### src/rtl/hack_pkg.sv
`default_nettype none
// ============================================================================
// Module      : hack_pkg
// Description : Shared widths and state encoding for the Hack CPU fetch path.
// Revision    : 1.0 - initial release
// ============================================================================
package hack_pkg;

    localparam int WORD_W  = 16;
    localparam int ADDR_W  = 16;
    // One buffer entry carries the fetch address above the instruction word.
    localparam int ENTRY_W = ADDR_W + WORD_W;

    typedef enum logic [1:0] {
        IDLE  = 2'd0,
        FETCH = 2'd1,
        DRAIN = 2'd2
    } fetch_state_t;

endpackage
`default_nettype wire

### src/rtl/fetch_fifo.sv
`default_nettype none
// ============================================================================
// Module      : fetch_fifo
// Description : Small prefetch FIFO with synchronous push/pop/flush and an
//               occupancy count. Flush wins over push and pop.
// Revision    : 1.0 - initial release
// ============================================================================
module fetch_fifo
    import hack_pkg::*;
#(
    parameter int DEPTH = 2,
    parameter int WIDTH = ENTRY_W,
    parameter int CNT_W = $clog2(DEPTH + 1)
) (
    input  logic             clk,
    input  logic             reset_n,
    input  logic             push,
    input  logic [WIDTH-1:0] push_data,
    input  logic             pop,
    input  logic             flush,
    output logic [WIDTH-1:0] head_data,
    output logic [CNT_W-1:0] count
);

    localparam int PTR_W = (DEPTH > 1) ? $clog2(DEPTH) : 1;
    localparam logic [PTR_W-1:0] c_last_ptr = PTR_W'(DEPTH - 1);
    localparam logic [CNT_W-1:0] c_full_cnt = CNT_W'(DEPTH);

    logic [WIDTH-1:0] r_mem [DEPTH];
    logic [PTR_W-1:0] r_rd_ptr;
    logic [PTR_W-1:0] r_wr_ptr;
    logic [CNT_W-1:0] r_count;

    logic w_do_push;
    logic w_do_pop;

    // Pointers wrap explicitly so a depth of one still works.
    function automatic logic [PTR_W-1:0] next_ptr(input logic [PTR_W-1:0] ptr);
        return (ptr == c_last_ptr) ? '0 : ptr + PTR_W'(1);
    endfunction

    // Full-guarded push and empty-guarded pop keep the count in range.
    assign w_do_push = push && (r_count != c_full_cnt);
    assign w_do_pop  = pop  && (r_count != '0);

    // Storage, pointers and occupancy; flush empties without touching data.
    always_ff @(posedge clk or negedge reset_n) begin
        if (!reset_n) begin
            for (int i = 0; i < DEPTH; i++) begin
                r_mem[i] <= '0;
            end
            r_rd_ptr <= '0;
            r_wr_ptr <= '0;
            r_count  <= '0;
        end else if (flush) begin
            r_rd_ptr <= '0;
            r_wr_ptr <= '0;
            r_count  <= '0;
        end else begin
            if (w_do_push) begin
                r_mem[r_wr_ptr] <= push_data;
                r_wr_ptr        <= next_ptr(r_wr_ptr);
            end
            if (w_do_pop) begin
                r_rd_ptr <= next_ptr(r_rd_ptr);
            end
            case ({w_do_push, w_do_pop})
                2'b10:   r_count <= r_count + CNT_W'(1);
                2'b01:   r_count <= r_count - CNT_W'(1);
                default: r_count <= r_count;
            endcase
        end
    end

    assign head_data = r_mem[r_rd_ptr];
    assign count     = r_count;

endmodule
`default_nettype wire

### src/rtl/instr_fetch.sv
`default_nettype none
// ============================================================================
// Module      : instr_fetch
// Description : Hack CPU instruction-fetch front end. Issues single-word ROM
//               reads over req/ack, buffers returned words and hands them to
//               decode over valid/ready. A redirect flushes and refetches.
// Revision    : 1.0 - initial release
// ============================================================================
module instr_fetch
    import hack_pkg::*;
#(
    parameter int                DEPTH      = 2,
    parameter logic [ADDR_W-1:0] RESET_ADDR = 16'h0000
) (
    input  logic              clk,
    input  logic              reset_n,
    output logic              mem_req,
    output logic [ADDR_W-1:0] mem_addr,
    input  logic              mem_ack,
    input  logic [WORD_W-1:0] mem_rdata,
    output logic              instr_valid,
    output logic [WORD_W-1:0] instr_data,
    output logic [ADDR_W-1:0] instr_addr,
    input  logic              instr_ready,
    input  logic              redirect,
    input  logic [ADDR_W-1:0] redirect_addr
);

    localparam int               CNT_W      = $clog2(DEPTH + 1);
    localparam logic [CNT_W-1:0] c_full_cnt = CNT_W'(DEPTH);

    fetch_state_t      r_state;
    fetch_state_t      w_state_next;
    logic [ADDR_W-1:0] r_fetch_addr;
    logic [ADDR_W-1:0] w_fetch_addr_next;
    // Address of the abandoned request while draining; fetch_addr already
    // points at the redirect target by then.
    logic [ADDR_W-1:0] r_drain_addr;
    logic [ADDR_W-1:0] w_drain_addr_next;

    logic               w_complete;
    logic               w_push;
    logic               w_pop;
    logic [CNT_W-1:0]   w_count;
    logic [CNT_W-1:0]   w_count_next;
    logic               w_space;
    logic [ENTRY_W-1:0] w_head;

    // A request is outstanding in every state except IDLE.
    assign w_complete   = (r_state != IDLE) && mem_ack;
    assign w_push       = (r_state == FETCH) && w_complete && !redirect;
    assign w_pop        = instr_valid && instr_ready;
    assign w_space      = (w_count != c_full_cnt);
    assign w_count_next = w_count + CNT_W'(w_push) - CNT_W'(w_pop && (w_count != '0));

    fetch_fifo #(
        .DEPTH (DEPTH),
        .WIDTH (ENTRY_W),
        .CNT_W (CNT_W)
    ) u_fifo (
        .clk       (clk),
        .reset_n   (reset_n),
        .push      (w_push),
        .push_data ({r_fetch_addr, mem_rdata}),
        .pop       (w_pop),
        .flush     (redirect),
        .head_data (w_head),
        .count     (w_count)
    );

    assign instr_valid = (w_count != '0);
    assign instr_addr  = w_head[ENTRY_W-1:WORD_W];
    assign instr_data  = w_head[WORD_W-1:0];

    // State and fetch pointers advance on the clock, cleared asynchronously.
    always_ff @(posedge clk or negedge reset_n) begin
        if (!reset_n) begin
            r_state      <= IDLE;
            r_fetch_addr <= RESET_ADDR;
            r_drain_addr <= RESET_ADDR;
        end else begin
            r_state      <= w_state_next;
            r_fetch_addr <= w_fetch_addr_next;
            r_drain_addr <= w_drain_addr_next;
        end
    end

    // Next-state, pointer update and ROM request outputs.
    always_comb begin
        w_state_next      = r_state;
        w_fetch_addr_next = r_fetch_addr;
        w_drain_addr_next = r_drain_addr;
        mem_req           = 1'b0;
        mem_addr          = r_fetch_addr;

        case (r_state)
            IDLE: begin
                // A redirect flushes the buffer, so space is guaranteed.
                if (redirect || w_space) begin
                    w_state_next = FETCH;
                end
            end
            FETCH: begin
                mem_req = 1'b1;
                if (redirect) begin
                    // An unfinished request must still be seen through.
                    w_state_next      = w_complete ? FETCH : DRAIN;
                    w_drain_addr_next = r_fetch_addr;
                end else if (w_complete) begin
                    w_fetch_addr_next = r_fetch_addr + ADDR_W'(1);
                    w_state_next      = (w_count_next != c_full_cnt) ? FETCH : IDLE;
                end
            end
            DRAIN: begin
                mem_req  = 1'b1;
                mem_addr = r_drain_addr;
                if (w_complete) begin
                    w_state_next = FETCH;
                end
            end
            default: begin
                w_state_next = IDLE;
            end
        endcase

        if (redirect) begin
            w_fetch_addr_next = redirect_addr;
        end
    end

endmodule
`default_nettype wire

### config.mk
export PLATFORM = asap7
export DESIGN_NAME = instr_fetch
export DESIGN_NICKNAME = d
export VERILOG_FILES = /design/src/rtl/hack_pkg.sv /design/src/rtl/fetch_fifo.sv /design/src/rtl/instr_fetch.sv
export SDC_FILE = /design/constraint.sdc
export NUM_CORES = 1
export LEC_CHECK = 0
export ABC_AREA = 1
export ABC_CLOCK_PERIOD_IN_PS = 295
export CORE_ASPECT_RATIO = 1.4
export CORE_MARGIN = 1.5
export CORE_UTILIZATION = 55
export CORNER = BC
export DETAILED_ROUTE_END_ITERATION = 6
export DONT_BUFFER_PORTS = 1
export PLACE_DENSITY = 0.78
export SLEW_MARGIN = 20
export SYNTH_ARGS = -nofsm -noshare
export SYNTH_HDL_FRONTEND = slang
export SYNTH_SLANG_ARGS = --single-unit
### constraint.sdc
# times in ps, capacitances in fF
create_clock -name clk -period 295 [get_ports clk]
set_input_delay 29.5 -clock clk [delete_from_list [all_inputs] [get_ports clk]]
set_output_delay 29.5 -clock clk [all_outputs]
set_load 0.5 [all_outputs]
## Word level (Yosys, flattened, before mapping)

Index checks and enable logic that the tools add are counted.

| operators by class | value |
|---|---|
| add/subtract/negate cells | 7 |
| order comparisons | 3 |
| equal/unequal tests | 9 |
| muxes and demuxes | 26 |
| bitwise operators | 3 |
| reduce and logical (&&, ||, !) cells | 22 |

Operators by type and width:

| operator | number |
|---|---|
| $mux W32 | 4 |
| $bwmux W64 | 1 |
| $mux W16 | 4 |
| $demux W32 S1 | 1 |
| $add A16 B1 Y16 const B | 1 |
| $mux W2 | 6 |
| $reduce_bool A2 Y1 | 6 |
| $mux W1 | 8 |
| $ne A2 B2 Y1 const B | 4 |
| $logic_and A1 B1 Y1 | 7 |
| $pmux W2 S3 | 1 |
| $reduce_and A2 Y1 | 3 |
| $eq A2 B1 Y1 const B | 2 |
| $eq A2 B2 Y1 const B | 2 |
| $ge A2 B2 Y1 const B | 2 |
| $not A1 Y2 | 2 |
| $pmux W2 S2 | 1 |
| $ne A3 B3 Y1 const B | 1 |
| $reduce_and A3 Y1 | 1 |
| $reduce_bool A3 Y1 | 1 |
| $add A1 B1 Y1 const B | 2 |
| $add A2 B1 Y2 | 1 |
| $add A2 B1 Y2 const B | 1 |
| $logic_not A2 Y1 | 1 |
| 7 further kinds | 7 |

| storage, ports and cells | value |
|---|---|
| register bits after elaboration | 102 |
| logic and storage cells | 78 |

## Depth between registers and ports, before layout

Gate-level depths: netlist of run 1.

| logic depth | value |
|---|---|
| word-level depth | 11 |
| gate-level depth with buffers | 8 |

## Cells and area by module

From an unflattened synthesis of run 1, not the netlist that was laid out.

| second synthesis, totals | value |
|---|---|
| cells, all modules | 588 |
| area total of the unflattened synthesis | 82.231 µm² |

By module, submodules not included:

| module | instances | cells each | area each (µm²) |
|---|---|---|---|
| fetch_fifo | 1 | 349 | 49.412 |
| instr_fetch | 1 | 239 | 32.820 |

## Worst setup path after synthesis of run 1

OpenSTA, ideal clock, no wires.

| path | value |
|---|---|
| kind | register to register |
| start | reg u_fifo.r_count[0], in the netlist u_fifo.count[0] |
| end | reg u_fifo.r_mem[23] (netlist bit) |
| library setup time | 14.7 ps |
| data arrival time | 179.3 ps |
| required time | 280.3 ps |
| setup slack | 101.0 ps |
| stages on the path, launching flop included | 8 |
| path buffers | 2 |
| path through | DFFASRHQNx1 -> INVx2 -> NOR2x1 -> OR4x1 -> BUFx6f -> BUFx4f -> NAND2x1 -> OA21x2 |

| between the ends | value |
|---|---|
| longest elaborated chain between the ends | 3 |

RTL lines:

| what | RTL line | RTL |
|---|---|---|
| start, declared | fetch_fifo.sv:32 | `logic [CNT_W-1:0] r_count;` |
| start signal, assigned | fetch_fifo.sv:68 | `2'b10: r_count <= r_count + CNT_W'(1);` |
| start signal, assigned | fetch_fifo.sv:69 | `2'b01: r_count <= r_count - CNT_W'(1);` |
| start signal, assigned | fetch_fifo.sv:70 | `default: r_count <= r_count;` |
| $ne A2 B2 Y1 | fetch_fifo.sv:43 | `assign w_do_push = push && (r_count != c_full_cnt);` |
| $logic_and A1 B1 Y1 | fetch_fifo.sv:43 |  |
| $reduce_and A2 Y1 (no line) | -- |  |
| end signal, assigned by index | fetch_fifo.sv:61 | `r_mem[r_wr_ptr] <= push_data;` |
| end, declared | fetch_fifo.sv:29 | `logic [WIDTH-1:0] r_mem [DEPTH];` |

Every way passes these cells.
A chain may end at the register's enable or synchronous reset.

## Worst setup path after layout of run 1

| path | value |
|---|---|
| start | reg r_state[1] |
| end | out mem_addr[15] |

| between the ends | value |
|---|---|
| longest elaborated chain between the ends | 2 |

RTL lines:

| what | RTL line | RTL |
|---|---|---|
| start, declared | instr_fetch.sv:32 | `fetch_state_t r_state;` |
| start signal, assigned | instr_fetch.sv:82 | `r_state <= w_state_next;` |
| $eq A2 B2 Y1 | instr_fetch.sv:96 | `case (r_state)` |
| $mux W16 | instr_fetch.sv:96 |  |
| end, declared | instr_fetch.sv:18 | `output logic [ADDR_W-1:0] mem_addr,` |

Every way passes these cells.

==> flow_summary_export.csv, run 1 <==
group,metric,value,unit
synthesis,ys.flop_type,"DFFASRHQNx1",
timing,fmax,3.70,GHz
global_routing,grt_pass1_vias,4984,
synthesis,synthCells,578,
timing,min_period,270,ps
cells_and_area,drive_above_1_share,25.3,%
floorplanning,die-area,231,sq um
worst_setup_path,cp_slowest_cell,"DFFASRHQNx1",
placed_design,dp_hpwl,1050,microns
cts,cts_setup_buffers,0,
synthesis,synth.distinct_cells,35,
worst_setup_path,crit_arrival,241,ps
synthesis,post_synth.cell_area_avg,0.141,sq um
routing,dr.pass1.iters,2,
cts,cts.sinks,102,
synthesis,synth_area_leaders,"DFFASRHQNx1 48%, NOR2x1 11%, AO21x1 10%, NAND2x1 5.9%, OA21x2 5.6%",
synthesis,yosysSeqAreaShare,47.5,%
routing,drt-total-wl,1540,microns
cts,cts.hold.buffers_added,82,
timing,slew_violations,0,
global_routing,grt_usage,8.07,%
power,vdd_drop_max,9.20,mV
floorplanning,floorplan.initialDensity,56.5,%
worst_setup_path,worst-path-buf-inv,1,
timing,tightestPinTransition,171,ps
worst_setup_path,cp_max_fo,21,
timing,tns,0,ps
routing,m2Wirelength,557,microns
power,leakagePower,42.7,nW
timing,period_share,91.7,%
timing,skew,4.14,ps
timing,setup_violations,0,
cts,clock_path_buffers,2,
power,p_per_area,24200,nW/um^2
cells_and_area,final_core_util,65.7,%
worst_setup_path,start_kind,"flop",
floorplanning,ioPinCount,87,
synthesis,async_reset_ff_share,100,%
cts,clock-root-buffer,"BUFx4",
routing,vias_per_cell,6.43,
synthesis,ys_seq_elements,102,
global_routing,grt_pass1_wl,2450,microns
worst_setup_path,critPathCaptureType,"primary output",
global_routing,grt.overflow.total,0,
synthesis,synth_top_area_share,47.5,%
cts,cts_buffers,9,
run_status,status,"finished clean",
routing,routed-wl-m4,160,microns
cts,clk_pin_slew,23,ps
placed_design,gp_congestion,0.531,
synthesis,synth_common_cells,"102 x DFFASRHQNx1, 99 x NOR2x1, 94 x AO21x1",
worst_setup_path,path_cells,"NOR2x1 > BUFx6f > NAND2x1 > OA21x2",
timing,rsz0062_at_grt,"no",
routing,drt_iter0_drc,112,
synthesis,synthesis.area,81.3,sq um
placed_design,port_buffers,0,
synthesis,synth_area_leader_cell,"DFFASRHQNx1",
cts,cts-htree-levels,3,
cells_and_area,synthToLayoutAreaGrowth,16.3,%
routing,m3_length,779,microns
floorplanning,fp.dieH,17.4,microns
routing,drc_errors,0,
floorplanning,fp.dieW,13.3,microns
cells_and_area,antenna_cells,0,
floorplanning,fp.coreArea,144,sq um
routing,wl_per_cell,1.79,microns
global_routing,grt_max_degree,103,
worst_setup_path,worstPathRequired,266,ps
synthesis,ys_warn_count,1,
job,maxCapViolations,0,
timing,max-slew-margin-rel,46.4,%
worst_setup_path,critPathMaxStageDelay,64,ps
cts,clkLatencyLatePin,49,ps
worst_setup_path,cp_top_family,"simple AND/OR/NAND/NOR gates",
cells_and_area,final_nets,788,
worst_setup_path,path_class,"reg -> out",
synthesis,synth.most_common_cell,"DFFASRHQNx1",
min_path,hp-class,"in -> async",
floorplanning,rows,52,
routing,route.antenna.remaining_nets,0,
timing,hold_violations,0,
cts,cts_tree,"done",
routing,vias,5522,
state kept, by name, indices dropped and copies added (netlist names):
register and flops:
r_state 2, u_fifo.count 2, u_fifo.r_wr_ptr 1, r_drain_addr 16, u_fifo.r_rd_ptr 1, r_fetch_addr 16
u_fifo.r_mem 64
layer usage:
layer,vias to the layer above,global-route usage [%],share of wire [%]
M5,0,1.92,2.7
M4,48,2.26,10
M2,3059,18.4,36
M1,2096,-,-
M6,0,0,0
M3,319,16.7,51
M7,-,0,0
report_power, final:
part / switching [mW] / internal, mW
Clock: 0.169 / 0.121
Sequential: 0.195 / 0.823
Combinational: 0.460 / 0.519
Total: 0.824 / 1.46
cell families after synthesis:
family	Yosys count	synth area share [%]
compound gates	188	23.1
simple gates	177	20.2
buf+inv	104	7.98
flops	102	47.5
xor+xnor	6	1.18
other cells	1	0.0538
placed cells by master, fill, tap and decap left out, types with 9 or more instances in the layout:
master         n
OA21x2        45
OAI21x1       11
NOR2x1        99
AOI21x1       11
BUFx2         85
TIEHIx1      102
INVx1         66
AO21x1        94
BUFx4          9
DFFASRHQNx1  102
NAND2x1       55
AO21x2        10
final timing paths:
path	start	endpoint	slack, ps	cells after the start
worst max-delay path	r_state[1]	mem_addr[15]	25	4
worst min-delay path	reset_n	u_fifo.r_mem[32]	1	3
worst max register to register	u_fifo.count[0]	u_fifo.r_mem[44]	48	7
worst min register to register	u_fifo.r_wr_ptr	u_fifo.r_wr_ptr	43	1
max in group asynchronous	reset_n	u_fifo.r_mem[16]	234	3
min in group clk	mem_ack	r_state[1]	2	3
worst min-delay path: cells and delay by family:
| kind | cells | cell delay [ps] |
|---|---|---|
| buffers and inverters | 3 | 48 |
per-stage QoR:
stage	cell area [sq um]	std cells	power [mW]	hold WS, ps	setup WS [ps]
after floorplan	85.8	679	1.85	12.6	101
after global placement	86.7	759	1.91	20.5	72.0
after detailed placement	86.7	759	1.93	20.8	67.0
after CTS	94.4	856	2.29	1.36	29.5
after global routing	94.6	859	2.37	0.328	15.1
final	94.6	859	2.29	1.24	24.5
layout make-up:
class / instances / area [sq um]
Fill cell: 778 / 49.5
Sequential cell: 102 / 38.7
Multi-Input combinational cell: 371 / 36.2
Timing Repair Buffer: 94 / 7.44
Tie cell: 102 / 4.46
Inverter: 71 / 3.22
Tap cell: 104 / 3.03
Clock buffer: 12 / 1.40
Clock inverter: 3 / 0.219
No activity file was read; power rests on OpenSTA's default activity.
==> run 2, diff against run 1 <==
- CORE_ASPECT_RATIO: 1.4 -> 0.6
- CTS_CLUSTER_DIAMETER: unset -> 10
==> run 2 against run 1 <==
  * First-iteration DRC count increased by 13%
  * Clock power fell by 12%
  * Utilization is 1.2 points lower
  * Wire length increased by 0.19%
  * Clock skew decreased by 0.13 ps
  * Maximum frequency is 3.9% lower
  * Worst setup slack got worse by 11 ps
  * Highest routed layer unchanged
  * Worst hold slack improved by 0.36 ps
  * Flip-flop and latch count stayed put
  * Clock-buffer cell count down 2
  * Sequential share of layout area increased by 0.82 points
  * Critical path type is now reg -> reg
  * Sequential power is essentially flat
  * Largest power group unchanged
==> flow_summary_export.csv, run 2 (synthesis results as in run 1) <==
group,metric,value,unit
run_status,status,"finished clean",
worst_setup_path,cp_max_fo,64,
power,clkPwrFrac,11.4,%
worst_setup_path,cp_slowest_cell,"DFFASRHQNx1",
cells_and_area,seqCellArea,38.7,sq um
routing,wl_per_cell,1.88,microns
cts,cts_setup_buffers,0,
worst_setup_path,worst-path-buf-inv,3,
cells_and_area,synthToLayoutAreaGrowth,14.0,%
cells_and_area,largest_register_ffs,64,
global_routing,grt.overflow.total,0,
cells_and_area,multi_input_area,36.2,sq um
cells_and_area,final_area,92.7,sq um
power,swShare,36.6,%
power,leakagePower,41.6,nW
job,maxCapViolations,0,
placed_design,dp_hpwl,1050,microns
cts,cts.hold.buffers_added,82,
worst_setup_path,start_kind,"flop",
power,p_per_area,24200,nW/um^2
worst_setup_path,critPathCaptureType,"flop",
timing,setup_violations,0,
routing,m2Wirelength,576,microns
routing,routed-wl-m4,177,microns
floorplanning,floorplan.initialDensity,56.6,%
timing,fmax,3.55,GHz
worst_setup_path,rrSetupSlack,13,ps
power,power_frac_seq,45.1,%
worst_setup_path,crit_arrival,318,ps
floorplanning,fp.dieW,18.7,microns
worst_setup_path,reg2reg_depth,7,
timing,tightestPinTransition,207,ps
cts,clock-root-buffer,"BUFx4",
floorplanning,fp.dieH,12.4,microns
cts,clock_path_buffers,2,
cts,clkLatencyLatePin,49,ps
placed_design,gp_congestion,0.558,
cells_and_area,fillers,773,
worst_setup_path,cp_top_family,"simple AND/OR/NAND/NOR gates",
timing,min_period,282,ps
timing,hold_violations,0,
power,pwr-share-comb,43.6,%
global_routing,grt_usage,8.21,%
worst_setup_path,worstPathRequired,332,ps
floorplanning,fp.coreArea,144,sq um
cells_and_area,final_core_util,64.5,%
power,cell_internal_pwr,1.42,mW
floorplanning,rows,34,
timing,skew,4.00,ps
placed_design,port_buffers,0,
cells_and_area,top_register,"u_fifo.r_mem",
timing,rsz0062_at_grt,"no",
cts,cts-htree-levels,3,
routing,vias,5538,
worst_setup_path,r2r_start,"u_fifo.count[0]",
worst_setup_path,path_cells,"INVx2 > NOR2x1 > OR4x2 > BUFx6f > NAND2x1 > OA21x2 > BUFx2",
routing,route.antenna.remaining_nets,0,
routing,m3_length,724,microns
min_path,hp-class,"in -> reg",
routing,drt-total-wl,1540,microns
cells_and_area,final_cell_mix,"102 x DFFASRHQNx1, 102 x TIEHIx1, 99 x NOR2x1, 94 x AO21x1, 84 x BUFx2",
routing,drc_errors,0,
placed_design,detailed_place.area,85.2,sq um
floorplanning,die-area,232,sq um
timing,tns,0,ps
global_routing,grt_pass1_wl,2500,microns
floorplanning,ioPinCount,87,
worst_setup_path,path_class,"reg -> reg",
timing,max-slew-margin-rel,35.3,%
cells_and_area,drive_above_1_share,24.9,%
routing,vias_per_cell,6.76,
timing,period_share,95.4,%
cells_and_area,final_nets,785,
cells_and_area,layout.cells.non_filler,819,
cts,cts_tree,"done",
min_path,worstHoldStart,"instr_ready",
cts,clk_pin_slew,22,ps
cells_and_area,largestRegisters,"u_fifo.r_mem x64, r_drain_addr x16, r_fetch_addr x16",
min_path,holdPathStages,5,
power,power_switching,0.821,mW
power,vdd_drop_max,6.71,mV
placed_design,place_inst,721,
cts,cts_buffers,9,
routing,dr.pass1.iters,4,
global_routing,grt_pass1_vias,5133,
worst_setup_path,reg2reg_to,"u_fifo.r_mem[5]",
cts,cts.sinks,102,
cells_and_area,antenna_cells,0,
global_routing,grt_max_degree,103,
min_path,hold_path_end,"r_state[0]",
routing,drt_iter0_drc,126,
timing,whs,1.59,ps
timing,slew_violations,0,
worst_setup_path,critPathMaxStageDelay,61,ps
## run 2: changes by cell type in the layout (fill, tap and decap cells not counted), sizes merged
cell  previous run  this run
BUF            106       101
INV             74        75
## run 2: per-layer routing
metal  global-route usage (%)  vias to the layer above  part of all wire (%)
M7                          0                        -                     0
M3                       15.4                      340                    47
M4                       3.28                       69                    11
M2                       19.5                     3040                    37
M6                          0                        0                     0
M1                          -                     2089                     -
M5                       2.14                        0                   4.1
## run 2: final cells by class
class	instances	area share, %
Clock buffer	10	1.07
Clock inverter	4	0.330
Inverter	71	3.47
Multi-Input combinational cell	371	39.0
Sequential cell	102	41.7
Tap cell	68	2.14
Tie cell	102	4.81
Timing Repair Buffer	91	7.50
## run 2: worst max path at each step
| stage | from | to | cells past startpoint |
|---|---|---|---|
| after floorplan | u_fifo.count[0] | u_fifo.r_mem[23] | 7 |
| after global placement | u_fifo.count[0] | u_fifo.r_mem[32] | 6 |
| after detailed placement | u_fifo.count[0] | u_fifo.r_mem[33] | 7 |
| after CTS | r_state[1] | mem_addr[12] | 4 |
| after global routing | r_state[1] | mem_addr[13] | 4 |
| final | u_fifo.count[0] | u_fifo.r_mem[5] | 7 |
## run 2: power groups by stage
stage / logic [mW] / registers (mW) / clock network [mW]
final: 0.978 / 1.01 / 0.256
after global routing: 1.03 / 1.03 / 0.274
after CTS: 0.983 / 1.01 / 0.261
after detailed placement: 0.894 / 1.03 / 0
after global placement: 0.881 / 1.02 / 0
after floorplan: 0.852 / 0.998 / 0
## run 2: through the flow
| stage | power [mW] | setup WS, ps |
|---|---|---|
| after floorplan | 1.85 | 101 |
| after global placement | 1.90 | 75.1 |
| after detailed placement | 1.92 | 70.8 |
| after CTS | 2.26 | 25.8 |
| after global routing | 2.33 | 12.0 |
| final | 2.25 | 13.4 |
## run 2: worst register-to-register path: stages, from the launching register on
cell	delay, ps
DFFASRHQNx1	61
INVx2	19
NOR2x1	17
OR4x2	35
BUFx6f	22
NAND2x1	82
OA21x2	19
BUFx2	14
==> run 3, diff against run 2 <==
- ABC_AREA: 1 -> 0
- CTS_CLUSTER_SIZE: unset -> 24
- RECOVER_POWER: unset -> 100
==> run 3 against run 2 <==
  * Synthesized area shrank 1.5%
  * Utilization shrank 1.5 points
  * Design area down 2.9%
  * Sequential power barely moved
  * Non-clock buffer count decreased by 12
  * The flow now finishes with violations (capacitance limit, slew limit)
  * Cell count decreased by 5.6%
  * First-iteration DRC count decreased by 4.8%
  * Synthesized cell count decreased by 4.2%
  * Largest power group unchanged
  * Sequential share of layout area is 1.3 points higher
==> flow_summary_export.csv, run 3 <==
group,metric,value,unit
run_status,status,"finished with violations",
run_status,violations,"capacitance limit, slew limit",
cts,clock-root-buffer,"BUFx4",
cells_and_area,antenna_cells,0,
global_routing,grt.overflow.total,0,
cts,cts_setup_buffers,0,
worst_setup_path,r2r_start,"r_state[0]",
synthesis,synth_area_leader_cell,"DFFASRHQNx1",
cells_and_area,fillers,725,
min_path,worstHoldStart,"redirect_addr[1]",
power,p_per_area,23800,nW/um^2
timing,fmax,3.68,GHz
routing,drt_iter0_drc,120,
worst_setup_path,start_kind,"flop",
cts,cts-htree-levels,3,
min_path,hp-class,"in -> reg",
min_path,hold_path_end,"r_fetch_addr[1]",
timing,rsz0062_at_grt,"no",
synthesis,synth_top_area_share,48.2,%
cells_and_area,largestRegisters,"u_fifo.r_mem x64, r_drain_addr x16, r_fetch_addr x16",
timing,period_share,92.0,%
routing,drt-total-wl,1640,microns
cells_and_area,seqCellArea,38.7,sq um
worst_setup_path,reg2reg_to,"u_fifo.r_mem[45]",
worst_setup_path,cp_max_fo,64,
placed_design,gp_congestion,0.547,
global_routing,grt_pass1_wl,2570,microns
global_routing,grt_pass1_vias,5055,
cts,clock_path_buffers,2,
timing,min_period,271,ps
min_path,holdPathStages,3,
cells_and_area,final_area,90.0,sq um
timing,tightestPinTransition,388,ps
power,leakagePower,43.4,nW
worst_setup_path,worstPathRequired,266,ps
routing,dr.pass1.iters,3,
timing,layout_setup_ws,23.6,ps
routing,drc_errors,0,
placed_design,post-place-ws,61.9,ps
floorplanning,fp.dieH,12.4,microns
placed_design,dp_hpwl,1110,microns
worst_setup_path,rrSetupSlack,36,ps
cells_and_area,final_nets,738,
timing,hold_violations,0,
routing,route.antenna.remaining_nets,0,
cts,cts_tree,"done",
placed_design,detailed_place.area,83.6,sq um
cts,clk_pin_slew,22,ps
cells_and_area,synthToLayoutAreaGrowth,12.3,%
synthesis,ys_seq_elements,102,
cts,cts.sinks,102,
worst_setup_path,reg2reg_depth,7,
timing,max-slew-margin-rel,-21.3,%
cells_and_area,final_cell_mix,"102 x DFFASRHQNx1, 102 x TIEHIx1, 74 x BUFx2, 63 x NAND2x1, 63 x OA21x2",
cts,clkLatencyLatePin,50,ps
timing,tns,0,ps
synthesis,post_synth.cell_area_avg,0.145,sq um
worst_setup_path,path_class,"reg -> out",
cells_and_area,largest_register_ffs,64,
synthesis,synth.distinct_cells,32,
floorplanning,fp.coreArea,143,sq um
synthesis,ys.flop_type,"DFFASRHQNx1",
floorplanning,die-area,230,sq um
job,maxCapViolations,1,
routing,vias_per_cell,7.18,
synthesis,ys_warn_count,1,
floorplanning,rows,34,
synthesis,synthesis.area,80.1,sq um
floorplanning,ioPinCount,87,
cells_and_area,top_register,"u_fifo.r_mem",
cells_and_area,drive_above_1_share,33.6,%
synthesis,synthCells,554,
routing,vias,5550,
cells_and_area,multi_input_area,35.5,sq um
power,vdd_drop_max,7.46,mV
synthesis,synth_area_leaders,"DFFASRHQNx1 48%, OA21x2 8.0%, NAND2x1 6.9%, AND2x2 6.3%, AOI21x1 6.1%",
worst_setup_path,critPathCaptureType,"primary output",
routing,wl_per_cell,2.12,microns
placed_design,port_buffers,0,
global_routing,grt_usage,8.60,%
cts,cts_buffers,9,
timing,whs,2.57,ps
floorplanning,fp.dieW,18.6,microns
synthesis,synth_common_cells,"102 x DFFASRHQNx1, 63 x NAND2x1, 63 x OA21x2",
timing,setup_violations,0,
timing,slew_violations,103,
synthesis,yosysSeqAreaShare,48.2,%
synthesis,synth.most_common_cell,"DFFASRHQNx1",
timing,skew,3.86,ps
global_routing,grt_max_degree,103,
synthesis,async_reset_ff_share,100,%
floorplanning,floorplan.initialDensity,56.1,%
worst_setup_path,crit_arrival,242,ps
run 3: cell types whose count changed after synthesis, moves of 8 or more:
cell and delta:
AOI21x1 +31, AO21x1 -43, NOR2x1 -82, OA21x2 +18, OR3x1 +10, AND2x2 +53, AO21x2 -10, INVx1 -26
AND3x1 +14, NAND2x1 +8, AO22x1 -8, BUFx3 +8
run 3: where the power goes:
part           switching, mW  internal [mW]  leakage [nW]
Clock                  0.179          0.110          1.23
Combinational          0.393          0.464          30.2
Sequential             0.171          0.826          12.0
run 3: how the worst max path moves through the flow:
stage,start,endpoint,slack (ps)
2_1_floorplan,r_state[1],u_fifo.r_mem[47],88
3_3_place_gp,r_state[1],u_fifo.r_mem[15],68
3_5_place_dp,r_state[1],u_fifo.r_mem[11],62
4_1_cts,r_state[1],mem_addr[3],51
5_1_grt,r_state[0],u_fifo.r_mem[44],24
6_report,u_fifo.r_rd_ptr,instr_data[15],24
run 3: what timing repair did:
item / in CTS / in global routing
setup endpoints to repair: 0 / 0
endpoints found under the hold margin: 155 / 5
hold buffers: 66 / 4
run 3: per-stage QoR:
stage               std cells  power [mW]  utilization (%)
finish                    773        2.14             63.1
global route              773        2.22             63.1
CTS                       769        2.15             63.1
detailed placement        688        1.79             58.5
global placement          688        1.77             58.5
floorplan                 655        1.73                -
run 3: kinds of logic after synthesis:
group                  count (synthesis)  synth area share [%]
AO/OA/AOI/OAI                        164                  20.9
XOR/XNOR                              11                  2.22
buffers and inverters                 86                  7.20
flip-flops                           102                  48.2
other                                  1                0.0546
AND/OR/NAND/NOR                      190                  21.4
run 3: area by class of cell:
type,count,share of cell area [%]
inverters,42,2.07
repair buffers,79,6.56
well taps,68,2.20
tie cells,102,4.96
clock buffers,11,1.36
multi-input cells,365,39.5
clock inverters,4,0.405
flip-flops and latches,102,43.0
run 3: routing by layer:
metal / wire [microns] / global-route usage (%) / up-vias
M4: 208 / 3.68 / 59
M7: 0 / 0 / -
M6: 0 / 0 / 0
M5: 62 / 2.14 / 0
M3: 743 / 15.6 / 415
M2: 621 / 21.0 / 3073
M1: - / - / 2003
run 3: worst max-delay path, cell delays in order, from the launching register on:
cell and delay (ps):
DFFASRHQNx1 52, BUFx3 40, NAND2x1 34, OA21x2 20
